File: config.mk
export PLATFORM = ihp-sg13g2
export DESIGN_NAME = if_stage
export DESIGN_NICKNAME = d
export VERILOG_FILES = /design/src/rtl/if_stage.sv
export SDC_FILE = /design/constraint.sdc
export NUM_CORES = 1
export LEC_CHECK = 0
export ABC_AREA = 1
export ABC_CLOCK_PERIOD_IN_PS = 11300
export BUFFER_PORTS_ARGS = -buffer_cell sg13g2_buf_2
export CAP_MARGIN = 30
export CORE_MARGIN = 20
export CORE_UTILIZATION = 43
export DETAILED_ROUTE_END_ITERATION = 12
export PLACE_DENSITY_LB_ADDON = 0.05
export SETUP_SLACK_MARGIN = 0.2
export SYNTH_ARGS = -nofsm -noshare
export SYNTH_HDL_FRONTEND = slang
export SYNTH_SLANG_ARGS = --single-unit
export TNS_END_PERCENT = 20
File: constraint.sdc
create_clock -name CLK -period 11.3 [get_ports CLK]
set_input_delay 1.13 -clock CLK [delete_from_list [all_inputs] [get_ports CLK]]
set_output_delay 1.13 -clock CLK [all_outputs]
set_load 0.03 [all_outputs]
File: src/rtl/if_stage.sv
`default_nettype none
// ============================================================================
// Module   : if_stage
// Brief    : Instruction fetch (PC + req/ack memory handshake) and IF/ID register.
// Revision : 1.0
// ============================================================================
module if_stage #(
    parameter logic [31:0] RESET_PC  = 32'h00000000,
    parameter logic [31:0] NOP_INSTR = 32'h00000013
) (
    input  logic        CLK,
    input  logic        RST,
    input  logic        STALL,
    input  logic        BRANCH_TAKEN,
    input  logic [31:0] BRANCH_TARGET,
    output logic        IMEM_REQ,
    output logic [31:0] IMEM_ADDR,
    input  logic        IMEM_ACK,
    input  logic [31:0] IMEM_RDATA,
    output logic [31:0] IF_PC,
    output logic [31:0] IF_INSTRUCTION,
    output logic [31:0] IF_PC_PLUS4,
    output logic        IF_VALID
);

    typedef enum logic [1:0] {
        S_IDLE  = 2'd0,
        S_REQ   = 2'd1,
        S_HOLD  = 2'd2,
        S_DRAIN = 2'd3
    } state_t;

    state_t      state, state_nxt;
    logic [31:0] pc, pc_nxt;
    logic [31:0] drain_addr, drain_addr_nxt;
    logic [31:0] skid_pc, skid_pc_nxt;
    logic [31:0] skid_instr, skid_instr_nxt;
    logic [31:0] id_pc, id_pc_nxt;
    logic [31:0] id_instr, id_instr_nxt;
    logic [31:0] id_pc4, id_pc4_nxt;
    logic        id_valid, id_valid_nxt;

    logic [31:0] pc_plus4;
    logic [31:0] redirect_pc;

    assign pc_plus4    = pc + 32'd4;
    assign redirect_pc = {BRANCH_TARGET[31:2], 2'b00};

    // While draining, the bus must keep showing the address that is still outstanding.
    assign IMEM_REQ  = (state == S_REQ) || (state == S_DRAIN);
    assign IMEM_ADDR = (state == S_DRAIN) ? drain_addr : pc;

    assign IF_PC          = id_pc;
    assign IF_INSTRUCTION = id_instr;
    assign IF_PC_PLUS4    = id_pc4;
    assign IF_VALID       = id_valid;

    always_comb begin
        state_nxt      = state;
        pc_nxt         = pc;
        drain_addr_nxt = drain_addr;
        skid_pc_nxt    = skid_pc;
        skid_instr_nxt = skid_instr;
        id_pc_nxt      = id_pc;
        id_instr_nxt   = id_instr;
        id_pc4_nxt     = id_pc4;
        id_valid_nxt   = id_valid;

        if (BRANCH_TAKEN) begin
            id_instr_nxt = NOP_INSTR;
            id_valid_nxt = 1'b0;
            pc_nxt       = redirect_pc;
            case (state)
                S_REQ: begin
                    if (!IMEM_ACK) begin
                        state_nxt      = S_DRAIN;
                        drain_addr_nxt = pc;
                    end
                end
                S_DRAIN: begin
                    if (IMEM_ACK) begin
                        state_nxt = S_REQ;
                    end
                end
                default: state_nxt = S_REQ;
            endcase
        end else begin
            case (state)
                S_IDLE: begin
                    state_nxt = S_REQ;
                end
                S_REQ: begin
                    if (IMEM_ACK) begin
                        if (STALL) begin
                            skid_pc_nxt    = pc;
                            skid_instr_nxt = IMEM_RDATA;
                            state_nxt      = S_HOLD;
                        end else begin
                            id_pc_nxt    = pc;
                            id_instr_nxt = IMEM_RDATA;
                            id_pc4_nxt   = pc_plus4;
                            id_valid_nxt = 1'b1;
                            pc_nxt       = pc_plus4;
                        end
                    end else if (!STALL) begin
                        id_instr_nxt = NOP_INSTR;
                        id_valid_nxt = 1'b0;
                    end
                end
                S_HOLD: begin
                    if (!STALL) begin
                        id_pc_nxt    = skid_pc;
                        id_instr_nxt = skid_instr;
                        id_pc4_nxt   = skid_pc + 32'd4;
                        id_valid_nxt = 1'b1;
                        pc_nxt       = pc_plus4;
                        state_nxt    = S_REQ;
                    end
                end
                S_DRAIN: begin
                    id_instr_nxt = NOP_INSTR;
                    id_valid_nxt = 1'b0;
                    if (IMEM_ACK) begin
                        state_nxt = S_REQ;
                    end
                end
                default: state_nxt = S_IDLE;
            endcase
        end
    end

    always_ff @(posedge CLK or posedge RST) begin
        if (RST) begin
            state      <= S_IDLE;
            pc         <= RESET_PC;
            drain_addr <= 32'd0;
            skid_pc    <= 32'd0;
            skid_instr <= 32'd0;
            id_pc      <= 32'd0;
            id_instr   <= NOP_INSTR;
            id_pc4     <= 32'd0;
            id_valid   <= 1'b0;
        end else begin
            state      <= state_nxt;
            pc         <= pc_nxt;
            drain_addr <= drain_addr_nxt;
            skid_pc    <= skid_pc_nxt;
            skid_instr <= skid_instr_nxt;
            id_pc      <= id_pc_nxt;
            id_instr   <= id_instr_nxt;
            id_pc4     <= id_pc4_nxt;
            id_valid   <= id_valid_nxt;
        end
    end

endmodule
`default_nettype wire

# Yosys cells after proc, flatten, opt, wreduce, memory -nomap -nowiden
# Cells that the tools add are included.
word_totals:
  reg_bits: 227
  elab_cells: 69
op_classes:
  add_sub_neg: 2
  eq_ne: 12
  mux: 32
  n_bitwise: 2
  reduce_logical: 12
op_table:
  columns: ["cell", "n"]
  rows:
  - ["32-bit two-way mux", 15]
  - ["32-bit case mux with 2 select lines", 3]
  - ["32-bit case mux with 3 select lines", 1]
  - ["32-bit by 3-bit adder with 32-bit output (second input constant)", 2]
  - ["3-bit inequality test (second input constant)", 5]
  - ["2-bit two-way mux", 6]
  - ["2-bit case mux with 4 select lines", 1]
  - ["4-bit AND reduction", 2]
  - ["2-bit inequality test (second input constant)", 3]
  - ["3-bit AND reduction", 2]
  - ["5-bit AND reduction", 1]
  - ["2-bit equality test (second input constant)", 2]
  - ["1-bit two-way mux", 4]
  - ["4-bit inequality test (second input constant)", 1]
  - ["2-bit case mux with 2 select lines", 1]
  - ["2-bit AND reduction", 2]
  - ["4-bit nonzero test", 1]
  - ["1-bit case mux with 3 select lines", 1]
  - ["3-bit nonzero test", 1]
  - ["2-bit by 1-bit equality test with 1-bit output (second input constant)", 1]
  - ["2-bit zero test", 1]
  - ["1-bit inverter", 2]
  - ["2-bit nonzero test", 1]
  - ["1-bit logical OR", 1]

# Depth between registers and ports, before layout
# Gate-level depths: netlist (run 1).
depth:
  word_depth: 5
  mapped_depth: 18

# Worst setup path before layout (run 1)
# OpenSTA, ideal clock, no wires.
synth_timing:
  kind: "reg2reg"
  from: "reg pc[4]"
  to: "reg id_pc4[31] (netlist: IF_PC_PLUS4[31])"
  setup_ns: 0.118
  arrival_time_ns: 2.404
  path_slack_ns: 8.778
  path_stages_with_launch: 17
  path_buffers: 1
  synth_period_minus_slack_ns: 2.522
  path_cell_list: "dfrbpq_1 buf_8 nand3_1 nor3_2 nand4_1 nor3_2 nand4_1 nor3_2 nand4_1 nor3_2 nand4_1 nor3_2 nand4_1 nand3_1 nand2_1 nand2_2 nand2_2"
synth_between:
  elab_chain_cells: 4
synth_rtl:
  columns: ["element", "line", "source"]
  rows:
  - ["from (decl)", "34", "logic [31:0] pc, pc_nxt;"]
  - ["from (signal assigned)", "145", "pc <= pc_nxt;"]
  - ["32-bit by 3-bit adder with 32-bit output", "46", "assign pc_plus4 = pc + 32'd4;"]
  - ["32-bit two-way mux", "94", "if (STALL) begin"]
  - ["32-bit two-way mux", "93", "if (IMEM_ACK) begin"]
  - ["32-bit case mux with 2 select lines", "88", "case (state)"]
  - ["to (signal assigned)", "151", "id_pc4 <= id_pc4_nxt;"]
  - ["to (decl)", "40", "logic [31:0] id_pc4, id_pc4_nxt;"]
# Every way passes these cells. The select of a mux whose other input is x is not followed.
# A chain may end at the register's enable or synchronous reset.

# Worst setup path in the final report (run 1)
# Ends and elaborated chain as after synthesis.

==> Implementation_results.wiki, run 1 <==
{| class="wikitable"
! Metric !! Value
|-
| Required time at the worst-slack endpoint || 11.48 ns
|-
| Horizontal extent of the die || 253.1 um
|-
| Post-route worst hold slack || 0.2841 ns
|-
| Share of the cycle needed by the critical path after routing || 30.07%
|-
| Status || complete, no violations
|-
| PwrDens || 124.8 nW/um^2
|-
| First-pass iteration count of the detailed router || 4
|-
| Worst hold path class || reg2reg
|-
| Fin Clk Skew || 0.004599 ns
|-
| Number of max-fanout violations in the final report || 0
|-
| Routability Congestion || 0.5476
|-
| CP bufs+invs || 0
|-
| Number of global-route vias before repair || 9143
|-
| CP endpoint || IF_PC_PLUS4[31]$_DFFE_PP0P_
|-
| Number of antenna violations at the first check in global routing || 0
|-
| Register bit count reported by yosys || 217
|-
| Total of endpoints with negative setup slack in the final report || 0
|-
| Worst R2R End || IF_PC_PLUS4[31]$_DFFE_PP0P_
|-
| Cell with the largest stage delay on the worst path || sg13g2_nor3_2
|-
| Via count normalized by instance count || 5.831
|-
| Number of design-rule violations left by the first detailed-router iteration || 311
|-
| Setup repair after global routing missed its margin || false
|-
| Number of placed I/O pins || 199
|-
| Clock tree from TritonCTS || built
|-
| Fraction of layout cells with a size suffix above 1 || 15.82%
|-
| Total clock buffers created by CTS || 33
|-
| Worst setup path category || reg2reg
|-
| Register area share after synthesis || 54.42%
|-
| Well-Tap Cells || 0
|-
| Logic depth of the worst path, buffers included || 16
|-
| Worst-path clk slew || 0.03 ns
|-
| Total number of vias || 8770
|-
| Final slew viol count || 0
|-
| Internal reg-to-reg setup slack || 7.90 ns
|-
| Cell leakage power || 1454 nW
|-
| Chain of cells forming the critical path || nand3_1 -> nor3_2 -> nand4_1 -> nor3_2 -> nand4_1 -> nor3_2 -> nand4_1 -> nor3_2 -> nand4_1 -> nor3_2 -> nand3_1 -> nand2_1 -> nand3_1 -> nand2_1 -> nand2_2 -> nand2_2
|-
| Core Region || 44210 um^2
|-
| Number of buffers added to fix hold violations after cts || 0
|-
| Worst path top cell family by delay || simple AND/OR/NAND/NOR gates
|-
| Initial Util || 44.19%
|-
| Total half-perimeter wirelength after legalization and detailed placement || 32390 um
|-
| Worst Reg2Reg Path Length in Cells || 16
|-
| Drt wl/cell || 26.93 um
|-
| Insertion delay to the later sink of the worst-skew pair || 0.30 ns
|-
| Total count of hold-check failures in the final report || 0
|-
| Power, Total || 2.859 mW
|-
| Die area || 64080 um^2
|-
| Mapped cell area || 19540 um^2
|-
| Kind of start point of the critical path || flop
|-
| Minimum clock period || 3.398 ns
|-
| Clock buffer depth || 3
|-
| Number of routed nets with antenna violations || 0
|-
| Remaining Overflow, GRT || 0
|-
| Maximum fanout along the worst path || 7
|-
| Worst ir drop on vdd || 6.413 mV
|-
| Setup TNS after final layout || 0 ns
|-
| Transition time at the pin with the least slew margin || 0.3351 ns
|-
| Clock tree sinks || 217
|-
| Utilization after layout || 51.83%
|-
| Port bufs || 190
|-
| Ys Warns || 1
|-
| First-pass GRT wire length || 62170 um
|-
| Slowest stage delay, CP || 0.30 ns
|-
| Average size of a mapped cell || 15.82 um^2
|-
| Net count of the finished layout || 1573
|-
| Number of instances resized during post-cts repair || 0
|-
| DR DRC count || 0
|-
| Non-filler instance count after layout || 1504
|-
| Cell count after synthesis || 1235
|-
| Aggregate routed wire length || 40500 um
|-
| Max-capacitance violation count || 0
|-
| Std-Cell Rows || 55
|-
| Final antenna diode count || 0
|-
| CP arrival || 3.58 ns
|-
| Area added between synthesis and finish || 17.28%
|-
| Number of distinct library cells after synthesis || 25
|-
| Total Routing Usage GR || 8.136%
|-
| Dpl cells || 1469
|-
| Kind of end point of the critical path || flop
|-
| Maximum achievable frequency || 294.3 MHz
|-
| Root buffer cell || sg13g2_buf_8
|-
| Startpoint of the most critical register-to-register path || pc[4]$_DFFE_PP0P_
|-
| Post-CTS repair timing setup buffer count || 0
|-
| Maximum number of pins on one net before global-route repair || 9
|-
| Y dimension of the die || 253.1 um
|-
| CTS H-tree lvls || 2
|-
| Headroom to the max-slew limit || 86.63%
|-
| Start point of the critical path || pc[4]$_DFFE_PP0P_
|-
| Most prevalent standard cell on the critical path || sg13g2_nor3_2
|}
==> cell usage in the layout, fill, tap and decap left out <==
cell / n
sg13g2_xor2_1: 1
sg13g2_nor3_1: 1
sg13g2_dfrbpq_1: 217
sg13g2_nor2b_1: 7
sg13g2_nand3_1: 52
sg13g2_a21oi_1: 73
sg13g2_a21o_1: 2
sg13g2_a22oi_1: 53
sg13g2_buf_2: 190
sg13g2_buf_16: 29
sg13g2_inv_2: 1
sg13g2_mux2_1: 31
sg13g2_nor2_2: 1
sg13g2_buf_8: 5
sg13g2_nand2_1: 229
sg13g2_xnor2_1: 29
sg13g2_nand4_1: 13
sg13g2_o21ai_1: 190
sg13g2_buf_1: 140
sg13g2_nand3b_1: 29
sg13g2_nand2_2: 2
sg13g2_tielo: 6
sg13g2_nor2_1: 56
sg13g2_nand2b_1: 2
sg13g2_nor3_2: 10
sg13g2_inv_1: 135
==> worst reg2reg max path, delay by kind of cell (launching register included) <==
family           cells  stage delay (ns)
AND/OR/NAND/NOR     16             3.03
flip-flops           1             0.23
==> synth_stat cells <==
cell / n / area, um^2
sg13g2_inv_2: 1 / 7.258
sg13g2_nor3_2: 10 / 163.3
sg13g2_a21o_1: 2 / 25.40
sg13g2_nor2_2: 1 / 10.89
sg13g2_xor2_1: 1 / 14.52
sg13g2_nor2_1: 56 / 406.4
sg13g2_o21ai_1: 190 / 1724
sg13g2_nor3_1: 1 / 9.072
sg13g2_nand3_1: 52 / 471.7
sg13g2_tielo: 1 / 7.258
sg13g2_buf_1: 83 / 602.4
sg13g2_dfrbpq_1: 217 / 10630
sg13g2_nand3b_1: 29 / 368.3
sg13g2_nand2_2: 2 / 21.77
sg13g2_nand2_1: 229 / 1662
sg13g2_nand4_1: 13 / 141.5
sg13g2_mux2_1: 31 / 562.5
sg13g2_a21oi_1: 73 / 662.3
sg13g2_nand2b_1: 2 / 18.14
sg13g2_a22oi_1: 53 / 575.0
sg13g2_buf_8: 5 / 117.9
sg13g2_inv_1: 134 / 729.4
sg13g2_buf_2: 13 / 117.9
sg13g2_nor2b_1: 7 / 63.50
sg13g2_xnor2_1: 29 / 420.9
==> final cells by class <==
cell class | instances | area, um^2
Multi-Input combinational cell | 781 | 7323
Fill cell | 2555 | 21300
Sequential cell | 217 | 10630
Timing Repair Buffer | 330 | 2740
Tie cell | 6 | 43.55
Clock buffer | 34 | 1433
Clock inverter | 1 | 5.443
Inverter | 135 | 736.6
==> per-stage QoR <==
| step | area (um^2) | worst slack, ns |
|---|---|---|
| after floorplan | 19570 | 6.288 |
| after detailed placement | 21470 | 7.885 |
| after global placement | 21470 | 7.959 |
| after CTS | 22910 | 7.867 |
| final | 22910 | 7.902 |
| after global routing | 22910 | 7.514 |
==> logic make-up after synthesis <==
| logic type | after synthesis | share of synthesized area (%) |
|---|---|---|
| other cells | 1 | 0.03715 |
| buf+inv | 236 | 8.062 |
| mux | 31 | 2.879 |
| simple gates | 402 | 17.08 |
| xor+xnor | 30 | 2.229 |
| compound gates | 318 | 15.29 |
| flops | 217 | 54.42 |
==> how the worst min path moves through the flow <==
stage / from / end / cells after the start
floorplan: drain_addr[10]$_DFFE_PP0P_ / drain_addr[10]$_DFFE_PP0P_ / 2
global placement: IF_PC[15]$_DFFE_PP0P_ / IF_PC[15]$_DFFE_PP0P_ / 2
detailed placement: IF_PC[17]$_DFFE_PP0P_ / IF_PC[17]$_DFFE_PP0P_ / 2
CTS: drain_addr[15]$_DFFE_PP0P_ / drain_addr[15]$_DFFE_PP0P_ / 2
global route: IF_PC[16]$_DFFE_PP0P_ / IF_PC[16]$_DFFE_PP0P_ / 2
finish: IF_PC[13]$_DFFE_PP0P_ / IF_PC[13]$_DFFE_PP0P_ / 2
==> where the power goes <==
part | switching [mW] | internal (mW) | total (mW)
combinational | 0.453 | 0.253 | 0.706
clock | 0.218 | 0.403 | 0.622
sequential | 0.104 | 1.43 | 1.53
total | 0.774 | 2.08 | 2.86
==> routing by layer <==
layer	up-vias	routed length, um	track usage [%]
Metal5	-	0	0
Metal4	0	573	0
Metal3	63	18030	13.19
Metal2	3929	21890	20.04
Metal1	4778	-	-
==> registers in the layout (all words and copies together), names as in the netlist <==
| signal | count |
|---|---|
| skid_instr | 32 |
| skid_pc | 30 |
| pc | 30 |
| IF_VALID | 1 |
| IF_INSTRUCTION | 32 |
| IF_PC | 30 |
| state | 2 |
| drain_addr | 30 |
| IF_PC_PLUS4 | 30 |
Power figures use the tool's default switching activity.
==> run 2, diff against run 1 <==
--- a/config.mk
+++ b/config.mk
@@ -6,7 +6,7 @@
 export NUM_CORES = 1
 export LEC_CHECK = 0
 export ABC_AREA = 1
-export ABC_CLOCK_PERIOD_IN_PS = 11300
+export ABC_CLOCK_PERIOD_IN_PS = 2900
 export BUFFER_PORTS_ARGS = -buffer_cell sg13g2_buf_2
 export CAP_MARGIN = 30
 export CORE_MARGIN = 20
==> constraint.sdc (replaced) <==
create_clock -name CLK -period 2.9 [get_ports CLK]
set_input_delay 0.29 -clock CLK [delete_from_list [all_inputs] [get_ports CLK]]
set_output_delay 0.29 -clock CLK [all_outputs]
set_load 0.03 [all_outputs]
==> run 2 against run 1 <==
  * Design area increased by 1.8%
  * Global-route usage increased by 0.33 points
  * Hold slack got worse by 0.098 ns
  * Clock power increased to 3.9 times the previous value
  * Combinational power increased to 3.9 times the previous value
  * Routed wire length increased by 4.3%
  * Critical endpoint unchanged
  * Highest routed layer unchanged
==> Implementation_results.wiki, run 2 (synthesis results as in run 1) <==
{| class="wikitable"
! Metric !! Value
|-
| Transition time at the pin with the least slew margin || 0.3845 ns (+0.04938 ns)
|-
| Number of placed I/O pins || 199 (unchanged)
|-
| Power, Total || 11.20 mW (+290%)
|-
| Required time at the worst-slack endpoint || 3.08 ns (-8.40 ns)
|-
| Number of max-fanout violations in the final report || 0 (unchanged)
|-
| Std-Cell Rows || 55 (unchanged)
|-
| Number of design-rule violations left by the first detailed-router iteration || 380 (+22%)
|-
| Total count of hold-check failures in the final report || 0 (unchanged)
|-
| First-pass iteration count of the detailed router || 5 (+1)
|-
| Horizontal extent of the die || 253.1 um (unchanged)
|-
| Drt wl/cell || 27.25 um (+1.2%)
|-
| Clock tree from TritonCTS || built
|-
| Core Region || 44210 um^2 (unchanged)
|-
| Most common cell after layout, fill and taps aside || sg13g2_nand2_1
|-
| Status || complete, no violations
|-
| Clock tree sinks || 217 (unchanged)
|-
| Final antenna diode count || 0 (unchanged)
|-
| Cell leakage power || 1431 nW (-1.6%)
|-
| Total of endpoints with negative setup slack in the final report || 0 (unchanged)
|-
| Insertion delay to the later sink of the worst-skew pair || 0.30 ns (about the same)
|-
| Fraction of layout cells with a size suffix above 1 || 16.51% (+0.68 points)
|-
| Area added between synthesis and finish || 19.38%
|-
| Minimum clock period || 2.558 ns (-0.8407 ns)
|-
| DR DRC count || 0 (unchanged)
|-
| Number of routed nets with antenna violations || 0 (unchanged)
|-
| Number of global-route vias before repair || 9362 (+2.4%)
|-
| Aggregate routed wire length || 42260 um (+4.3%)
|-
| Kind of end point of the critical path || flop
|-
| Number of antenna violations at the first check in global routing || 0 (unchanged)
|-
| Port bufs || 190 (unchanged)
|-
| Setup repair after global routing missed its margin || true
|-
| Routability Congestion || 0.5474 (about the same)
|-
| Y dimension of the die || 253.1 um (unchanged)
|-
| Kind of start point of the critical path || flop
|-
| Final slew viol count || 0 (unchanged)
|-
| Maximum achievable frequency || 391.0 MHz (+33%)
|-
| Fill cell count || 2554 (-0.039%)
|-
| Via count normalized by instance count || 5.843 (+0.20%)
|-
| Total half-perimeter wirelength after legalization and detailed placement || 33150 um (+2.3%)
|-
| PwrDens || 480.1 nW/um^2 (+280%)
|-
| Number of buffers added to fix hold violations after cts || 0 (unchanged)
|-
| CP arrival || 2.74 ns (-0.84 ns)
|-
| Worst ir drop on vdd || 12.47 mV (+94%)
|-
| Total Routing Usage GR || 8.461% (+0.33 points)
|-
| Die area || 64080 um^2 (unchanged)
|-
| First-pass GRT wire length || 64390 um (+3.6%)
|-
| Fin Clk Skew || 0.01150 ns (+0.006902 ns)
|-
| CTS H-tree lvls || 2 (unchanged)
|-
| Total clock buffers created by CTS || 33 (unchanged)
|-
| Remaining Overflow, GRT || 0 (unchanged)
|-
| Well-Tap Cells || 0 (unchanged)
|-
| Root buffer cell || sg13g2_buf_8
|-
| Clock buffer depth || 3 (unchanged)
|-
| Share of the cycle needed by the critical path after routing || 88.20% (+58 points)
|-
| Worst-path clk slew || 0.03 ns (about the same)
|-
| Commonest cells after routing, fill and taps aside || 228 x sg13g2_nand2_1, 212 x sg13g2_dfrbpq_1, 197 x sg13g2_buf_2
|-
| Initial Util || 44.19% (unchanged)
|-
| Maximum number of pins on one net before global-route repair || 9 (unchanged)
|-
| Net count of the finished layout || 1620 (+3.0%)
|-
| Worst hold path class || in2reg
|-
| Total number of vias || 9062 (+3.3%)
|-
| Utilization after layout || 52.76% (+0.93 points)
|-
| Maximum fanout along the worst path || 7 (unchanged)
|-
| Worst setup path category || reg2reg
|-
| Max-capacitance violation count || 0 (unchanged)
|-
| Headroom to the max-slew limit || 84.66% (-2.0 points)
|}
==> run 2: through the flow <==
step	worst slack, ns	TNS (ns)	instance area, um^2	hold slack, ns	cells
global route	0.08969	0	23320	0.1534	1551
CTS	0.2414	0	23050	0.1571	1518
floorplan	0.3781	0	19570	0.2688	1240
detailed placement	-0.07633	-0.3154	21560	0.2829	1478
global placement	0.007735	0	21560	0.2797	1478
finish	0.3422	0	23320	0.1862	1551
==> run 2: path summary, 6_finish.rpt <==
kind / start / endpoint / slack, ns / depth (start not counted)
worst max-delay path: skid_pc[2]$_DFFE_PP0P_ / IF_PC_PLUS4[31]$_DFFE_PP0P_ / 0.34 / 20
worst min-delay path: BRANCH_TARGET[6] / pc[6]$_DFFE_PP0P_ / 0.19 / 3
worst max register to register: skid_pc[2]$_DFFE_PP0P_ / IF_PC_PLUS4[31]$_DFFE_PP0P_ / 0.34 / 20
worst min register to register: IF_PC[15]$_DFFE_PP0P_ / IF_PC[15]$_DFFE_PP0P_ / 0.29 / 2
max in group asynchronous: RST / IF_PC[18]$_DFFE_PP0P_ / 1.75 / 6
min in group asynchronous: RST / IF_PC[25]$_DFFE_PP0P_ / 0.31 / 2
==> run 2: routing by layer <==
metal	wire [um]	track usage, %	vias up	part of all wire, %
Metal5	0	0	-	0
Metal4	512	0	0	1.2
Metal1	-	-	4877	-
Metal3	19190	13.89	71	45
Metal2	22560	20.62	4114	53
==> run 2: critical path, cell delays in order (launching register included) <==
cell and delay (ns):
sg13g2_dfrbpq_2 0.19, sg13g2_nand3_1 0.13, sg13g2_nor3_2 0.17, sg13g2_nand4_1 0.18
sg13g2_nor3_2 0.19, sg13g2_nand4_1 0.12, sg13g2_buf_2 0.12, sg13g2_nor3_2 0.13
sg13g2_nand4_1 0.19, sg13g2_nor3_2 0.17, sg13g2_nand4_1 0.13, sg13g2_buf_2 0.12
sg13g2_nor3_2 0.12, sg13g2_buf_8 0.11, sg13g2_nand3_1 0.08, sg13g2_nand2_1 0.05
sg13g2_nand2_1 0.05, sg13g2_nand2_1 0.04, sg13g2_nand2_2 0.06, sg13g2_nand2_2 0.03
sg13g2_nand2_2 0.04
==> run 2: power by group <==
group	switching [mW]	internal (mW)
clock	0.861	1.57
sequential	0.416	5.56
combinational	1.78	1.00
==> run 2: area by class of cell <==
type	instances	area [um^2]	area share [%]
Inverter	135	740.3	3.174
Clock buffer	34	1433	6.146
Timing Repair Buffer	377	3133	13.44
Tie cell	6	43.55	0.1867
Multi-Input combinational cell	781	7327	31.41
Sequential cell	217	10640	45.62
Clock inverter	1	5.443	0.02334
==> run 2: timing repair <==
item                       4_1_cts  5_1_grt
pin swaps                        4       21
resized for setup                0        8
gates cloned                     0        0
setup endpoints to repair       12       10
setup buffers                    5       33
==> run 3, diff against run 2 <==
--- a/config.mk
+++ b/config.mk
@@ -8,11 +8,11 @@
 export ABC_AREA = 1
 export ABC_CLOCK_PERIOD_IN_PS = 2900
 export BUFFER_PORTS_ARGS = -buffer_cell sg13g2_buf_2
-export CAP_MARGIN = 30
 export CORE_MARGIN = 20
 export CORE_UTILIZATION = 43
 export DETAILED_ROUTE_END_ITERATION = 12
 export PLACE_DENSITY_LB_ADDON = 0.05
+export RECOVER_POWER = 50
 export SETUP_SLACK_MARGIN = 0.2
 export SYNTH_ARGS = -nofsm -noshare
 export SYNTH_HDL_FRONTEND = slang
==> run 3 against run 2 <==
  * Worst setup slack improved by 0.0033 ns
  * Die area did not move
  * First-iteration DRC count fell by 9.2%
  * Design area fell by 0.75%
  * Hold slack barely moved
  * Core utilization fell by 0.40 points
  * Clock-buffer cell count did not move
  * Global-route usage did not move
  * Combinational power fell by 3%
  * Sequential power barely moved
==> Implementation_results.wiki, run 3 (synthesis results as in run 1) <==
{| class="wikitable"
! Metric !! Value
|-
| Status || complete, no violations
|-
| Worst hold path class || in2reg
|-
| Total of endpoints with negative setup slack in the final report || 0 (unchanged)
|-
| Most common cell after layout, fill and taps aside || sg13g2_buf_1
|-
| CP bufs+invs || 3 (unchanged)
|-
| Sw Ratio || 27.47% (+0.13 points)
|-
| Total number of vias || 9026 (-0.40%)
|-
| Maximum number of pins on one net before global-route repair || 9 (unchanged)
|-
| Worst ir drop on vdd || 12.44 mV (-0.21%)
|-
| Horizontal extent of the die || 253.1 um (unchanged)
|-
| Total count of hold-check failures in the final report || 0 (unchanged)
|-
| Std-Cell Rows || 55 (unchanged)
|-
| Insertion delay to the later sink of the worst-skew pair || 0.30 ns (about the same)
|-
| Fraction of power consumed by combinational cells || 24.3% (-0.6 points)
|-
| Via count normalized by instance count || 5.819 (-0.40%)
|-
| Headroom to the max-slew limit || 84.56% (-0.11 points)
|-
| Aggregate routed wire length || 42130 um (-0.30%)
|-
| Setup repair after global routing missed its margin || true
|-
| Setup TNS after final layout || 0 ns (unchanged)
|-
| First-pass iteration count of the detailed router || 4 (-1)
|-
| Clock power frac || 21.9% (+0.2 points)
|-
| Clock tree from TritonCTS || built
|-
| Minimum clock period || 2.555 ns (-0.003290 ns)
|-
| Fraction of layout cells with a size suffix above 1 || 10.25% (-6.3 points)
|-
| Share of the cycle needed by the critical path after routing || 88.09% (-0.11 points)
|-
| Slowest stage delay, CP || 0.19 ns (about the same)
|-
| DR DRC count || 0 (unchanged)
|-
| Final slew viol count || 0 (unchanged)
|-
| Number of antenna violations at the first check in global routing || 0 (unchanged)
|-
| CP arrival || 2.74 ns (about the same)
|-
| Number of buffers added to fix hold violations after cts || 0 (unchanged)
|-
| Number of routed nets with antenna violations || 0 (unchanged)
|-
| Well-Tap Cells || 0 (unchanged)
|-
| Clock buffer depth || 3 (unchanged)
|-
| Root buffer cell || sg13g2_buf_8
|-
| Transition time at the pin with the least slew margin || 0.3873 ns (+0.002738 ns)
|-
| Maximum achievable frequency || 391.5 MHz (+0.13%)
|-
| Share of power burned in registers || 53.8% (+0.4 points)
|-
| Required time at the worst-slack endpoint || 3.08 ns (about the same)
|-
| Kind of start point of the critical path || flop
|-
| Number of placed I/O pins || 199 (unchanged)
|-
| Max-capacitance violation count || 0 (unchanged)
|-
| Fin Clk Skew || 0.01120 ns (-0.0003059 ns)
|-
| Number of global-route vias before repair || 9362 (unchanged)
|-
| Total clock buffers created by CTS || 33 (unchanged)
|-
| Worst-path clk slew || 0.03 ns (about the same)
|-
| Kind of end point of the critical path || flop
|-
| Die area || 64080 um^2 (unchanged)
|-
| Commonest cells after routing, fill and taps aside || 273 x sg13g2_buf_1, 228 x sg13g2_nand2_1, 212 x sg13g2_dfrbpq_1
|-
| Post-route worst hold slack || 0.1864 ns (+0.0001970 ns)
|-
| Total routed wire length on the Metal2 layer || 22500 um (-0.26%)
|-
| CTS H-tree lvls || 2 (unchanged)
|-
| Routability Congestion || 0.5474 (unchanged)
|-
| Maximum fanout along the worst path || 7 (unchanged)
|-
| Worst path top cell family by delay || simple AND/OR/NAND/NOR gates
|-
| First-pass GRT wire length || 64390 um (unchanged)
|-
| Number of design-rule violations left by the first detailed-router iteration || 345 (-9.2%)
|-
| Routed wire length on Metal3 || 19020 um (-0.85%)
|-
| Clock tree sinks || 217 (unchanged)
|-
| Drt wl/cell || 27.16 um (-0.30%)
|-
| Total Routing Usage GR || 8.461% (unchanged)
|-
| PwrDens || 479.2 nW/um^2 (-0.18%)
|-
| Core Region || 44210 um^2 (unchanged)
|-
| Port bufs || 190 (unchanged)
|-
| Initial Util || 44.19% (unchanged)
|-
| Power, Total || 11.09 mW (-0.94%)
|-
| Total half-perimeter wirelength after legalization and detailed placement || 33150 um (unchanged)
|-
| Routed length on Metal4 || 605 um (+18%)
|-
| Net Sw Power || 3.047 mW (-0.45%)
|-
| Worst setup path category || reg2reg
|-
| Cell leakage power || 1431 nW (about the same)
|-
| Cell with the largest stage delay on the worst path || sg13g2_dfrbpq_2
|-
| Remaining Overflow, GRT || 0 (unchanged)
|-
| Final antenna diode count || 0 (unchanged)
|-
| Area added between synthesis and finish || 18.48%
|-
| Net count of the finished layout || 1620 (unchanged)
|-
| Chain of cells forming the critical path || nand3_1 -> nor3_2 -> nand4_1 -> nor3_2 -> nand4_1 -> buf_2 -> nor3_2 -> nand4_1 -> nor3_2 -> nand4_1 -> buf_2 -> nor3_2 -> buf_8 -> nand3_1 -> nand2_1 -> nand2_1 -> nand2_1 -> nand2_2 -> nand2_2 -> nand2_2
|-
| Number of max-fanout violations in the final report || 0 (unchanged)
|-
| Design internal power || 8.044 mW (-1.1%)
|-
| Y dimension of the die || 253.1 um (unchanged)
|-
| Utilization after layout || 52.36% (-0.40 points)
|-
| Most prevalent standard cell on the critical path || sg13g2_nor3_2
|}
[run 3: cell types whose count changed in the layout (fill, tap and decap cells not counted)]
cell          before  now
sg13g2_buf_1     177  273
sg13g2_buf_2     197  101
sg13g2_inv_1     133  134
sg13g2_inv_2       3    2
[run 3: layout make-up]
cell class,instances,area (um^2)
fillers,2588,21060
flip-flops and latches,217,10640
multi-input cells,781,7327
repair buffers,377,2959
clock buffers,34,1433
inverters,135,738.5
tie cells,6,43.55
clock inverters,1,5.443
[run 3: power groups by stage]
stage / Combinational (mW) / Sequential (mW) / Clock (mW)
2_1_floorplan: 1.49 / 6.29 / 0
3_3_place_gp: 2.80 / 6.00 / 0
3_5_place_dp: 2.81 / 6.01 / 0
4_1_cts: 2.83 / 5.98 / 2.46
5_1_grt: 2.99 / 6.06 / 2.57
6_report: 2.69 / 5.97 / 2.43
[run 3: through the flow]
step / worst slack (ns) / instances / area (um^2)
final: 0.3455 / 1551 / 23150
after global routing: 0.08969 / 1551 / 23150
after floorplan: 0.3781 / 1240 / 19570
after global placement: 0.007735 / 1478 / 21560
after CTS: 0.2414 / 1518 / 23050
after detailed placement: -0.07633 / 1478 / 21560
[run 3: repair_timing]
item | CTS | global route
pin swaps | 4 | 21
hold endpoints to repair | 0 | 0
gates resized for setup | 0 | 8
setup buffers | 5 | 33
setup endpoints to repair | 12 | 10
[run 3: final timing paths]
kind                       cells after the start                           to                    from  slack [ns]
min in group asynchronous                      2        IF_PC[25]$_DFFE_PP0P_                     RST        0.45
max in group asynchronous                      6        IF_PC[18]$_DFFE_PP0P_                     RST        1.56
hold / removal                                 3            pc[6]$_DFFE_PP0P_        BRANCH_TARGET[6]        0.19
setup reg to reg                              20  IF_PC_PLUS4[31]$_DFFE_PP0P_  skid_pc[2]$_DFFE_PP0P_        0.35
setup / recovery                              20  IF_PC_PLUS4[31]$_DFFE_PP0P_  skid_pc[2]$_DFFE_PP0P_        0.35
hold reg to reg                                2        IF_PC[15]$_DFFE_PP0P_   IF_PC[15]$_DFFE_PP0P_        0.28
[run 3: worst register-to-register path: stages (launching register included)]
cell	delay [ns]
sg13g2_dfrbpq_2	0.19
sg13g2_nand3_1	0.13
sg13g2_nor3_2	0.17
sg13g2_nand4_1	0.18
sg13g2_nor3_2	0.19
sg13g2_nand4_1	0.12
sg13g2_buf_2	0.11
sg13g2_nor3_2	0.14
sg13g2_nand4_1	0.19
sg13g2_nor3_2	0.17
sg13g2_nand4_1	0.13
sg13g2_buf_2	0.12
sg13g2_nor3_2	0.12
sg13g2_buf_8	0.11
sg13g2_nand3_1	0.09
sg13g2_nand2_1	0.05
sg13g2_nand2_1	0.05
sg13g2_nand2_1	0.04
sg13g2_nand2_2	0.06
sg13g2_nand2_2	0.03
sg13g2_nand2_2	0.04
[run 3: routing by layer]
layer,track usage (%),part of all wire [%]
Metal4,0,1.4
Metal2,20.62,53
Metal5,0,0
Metal3,13.89,45
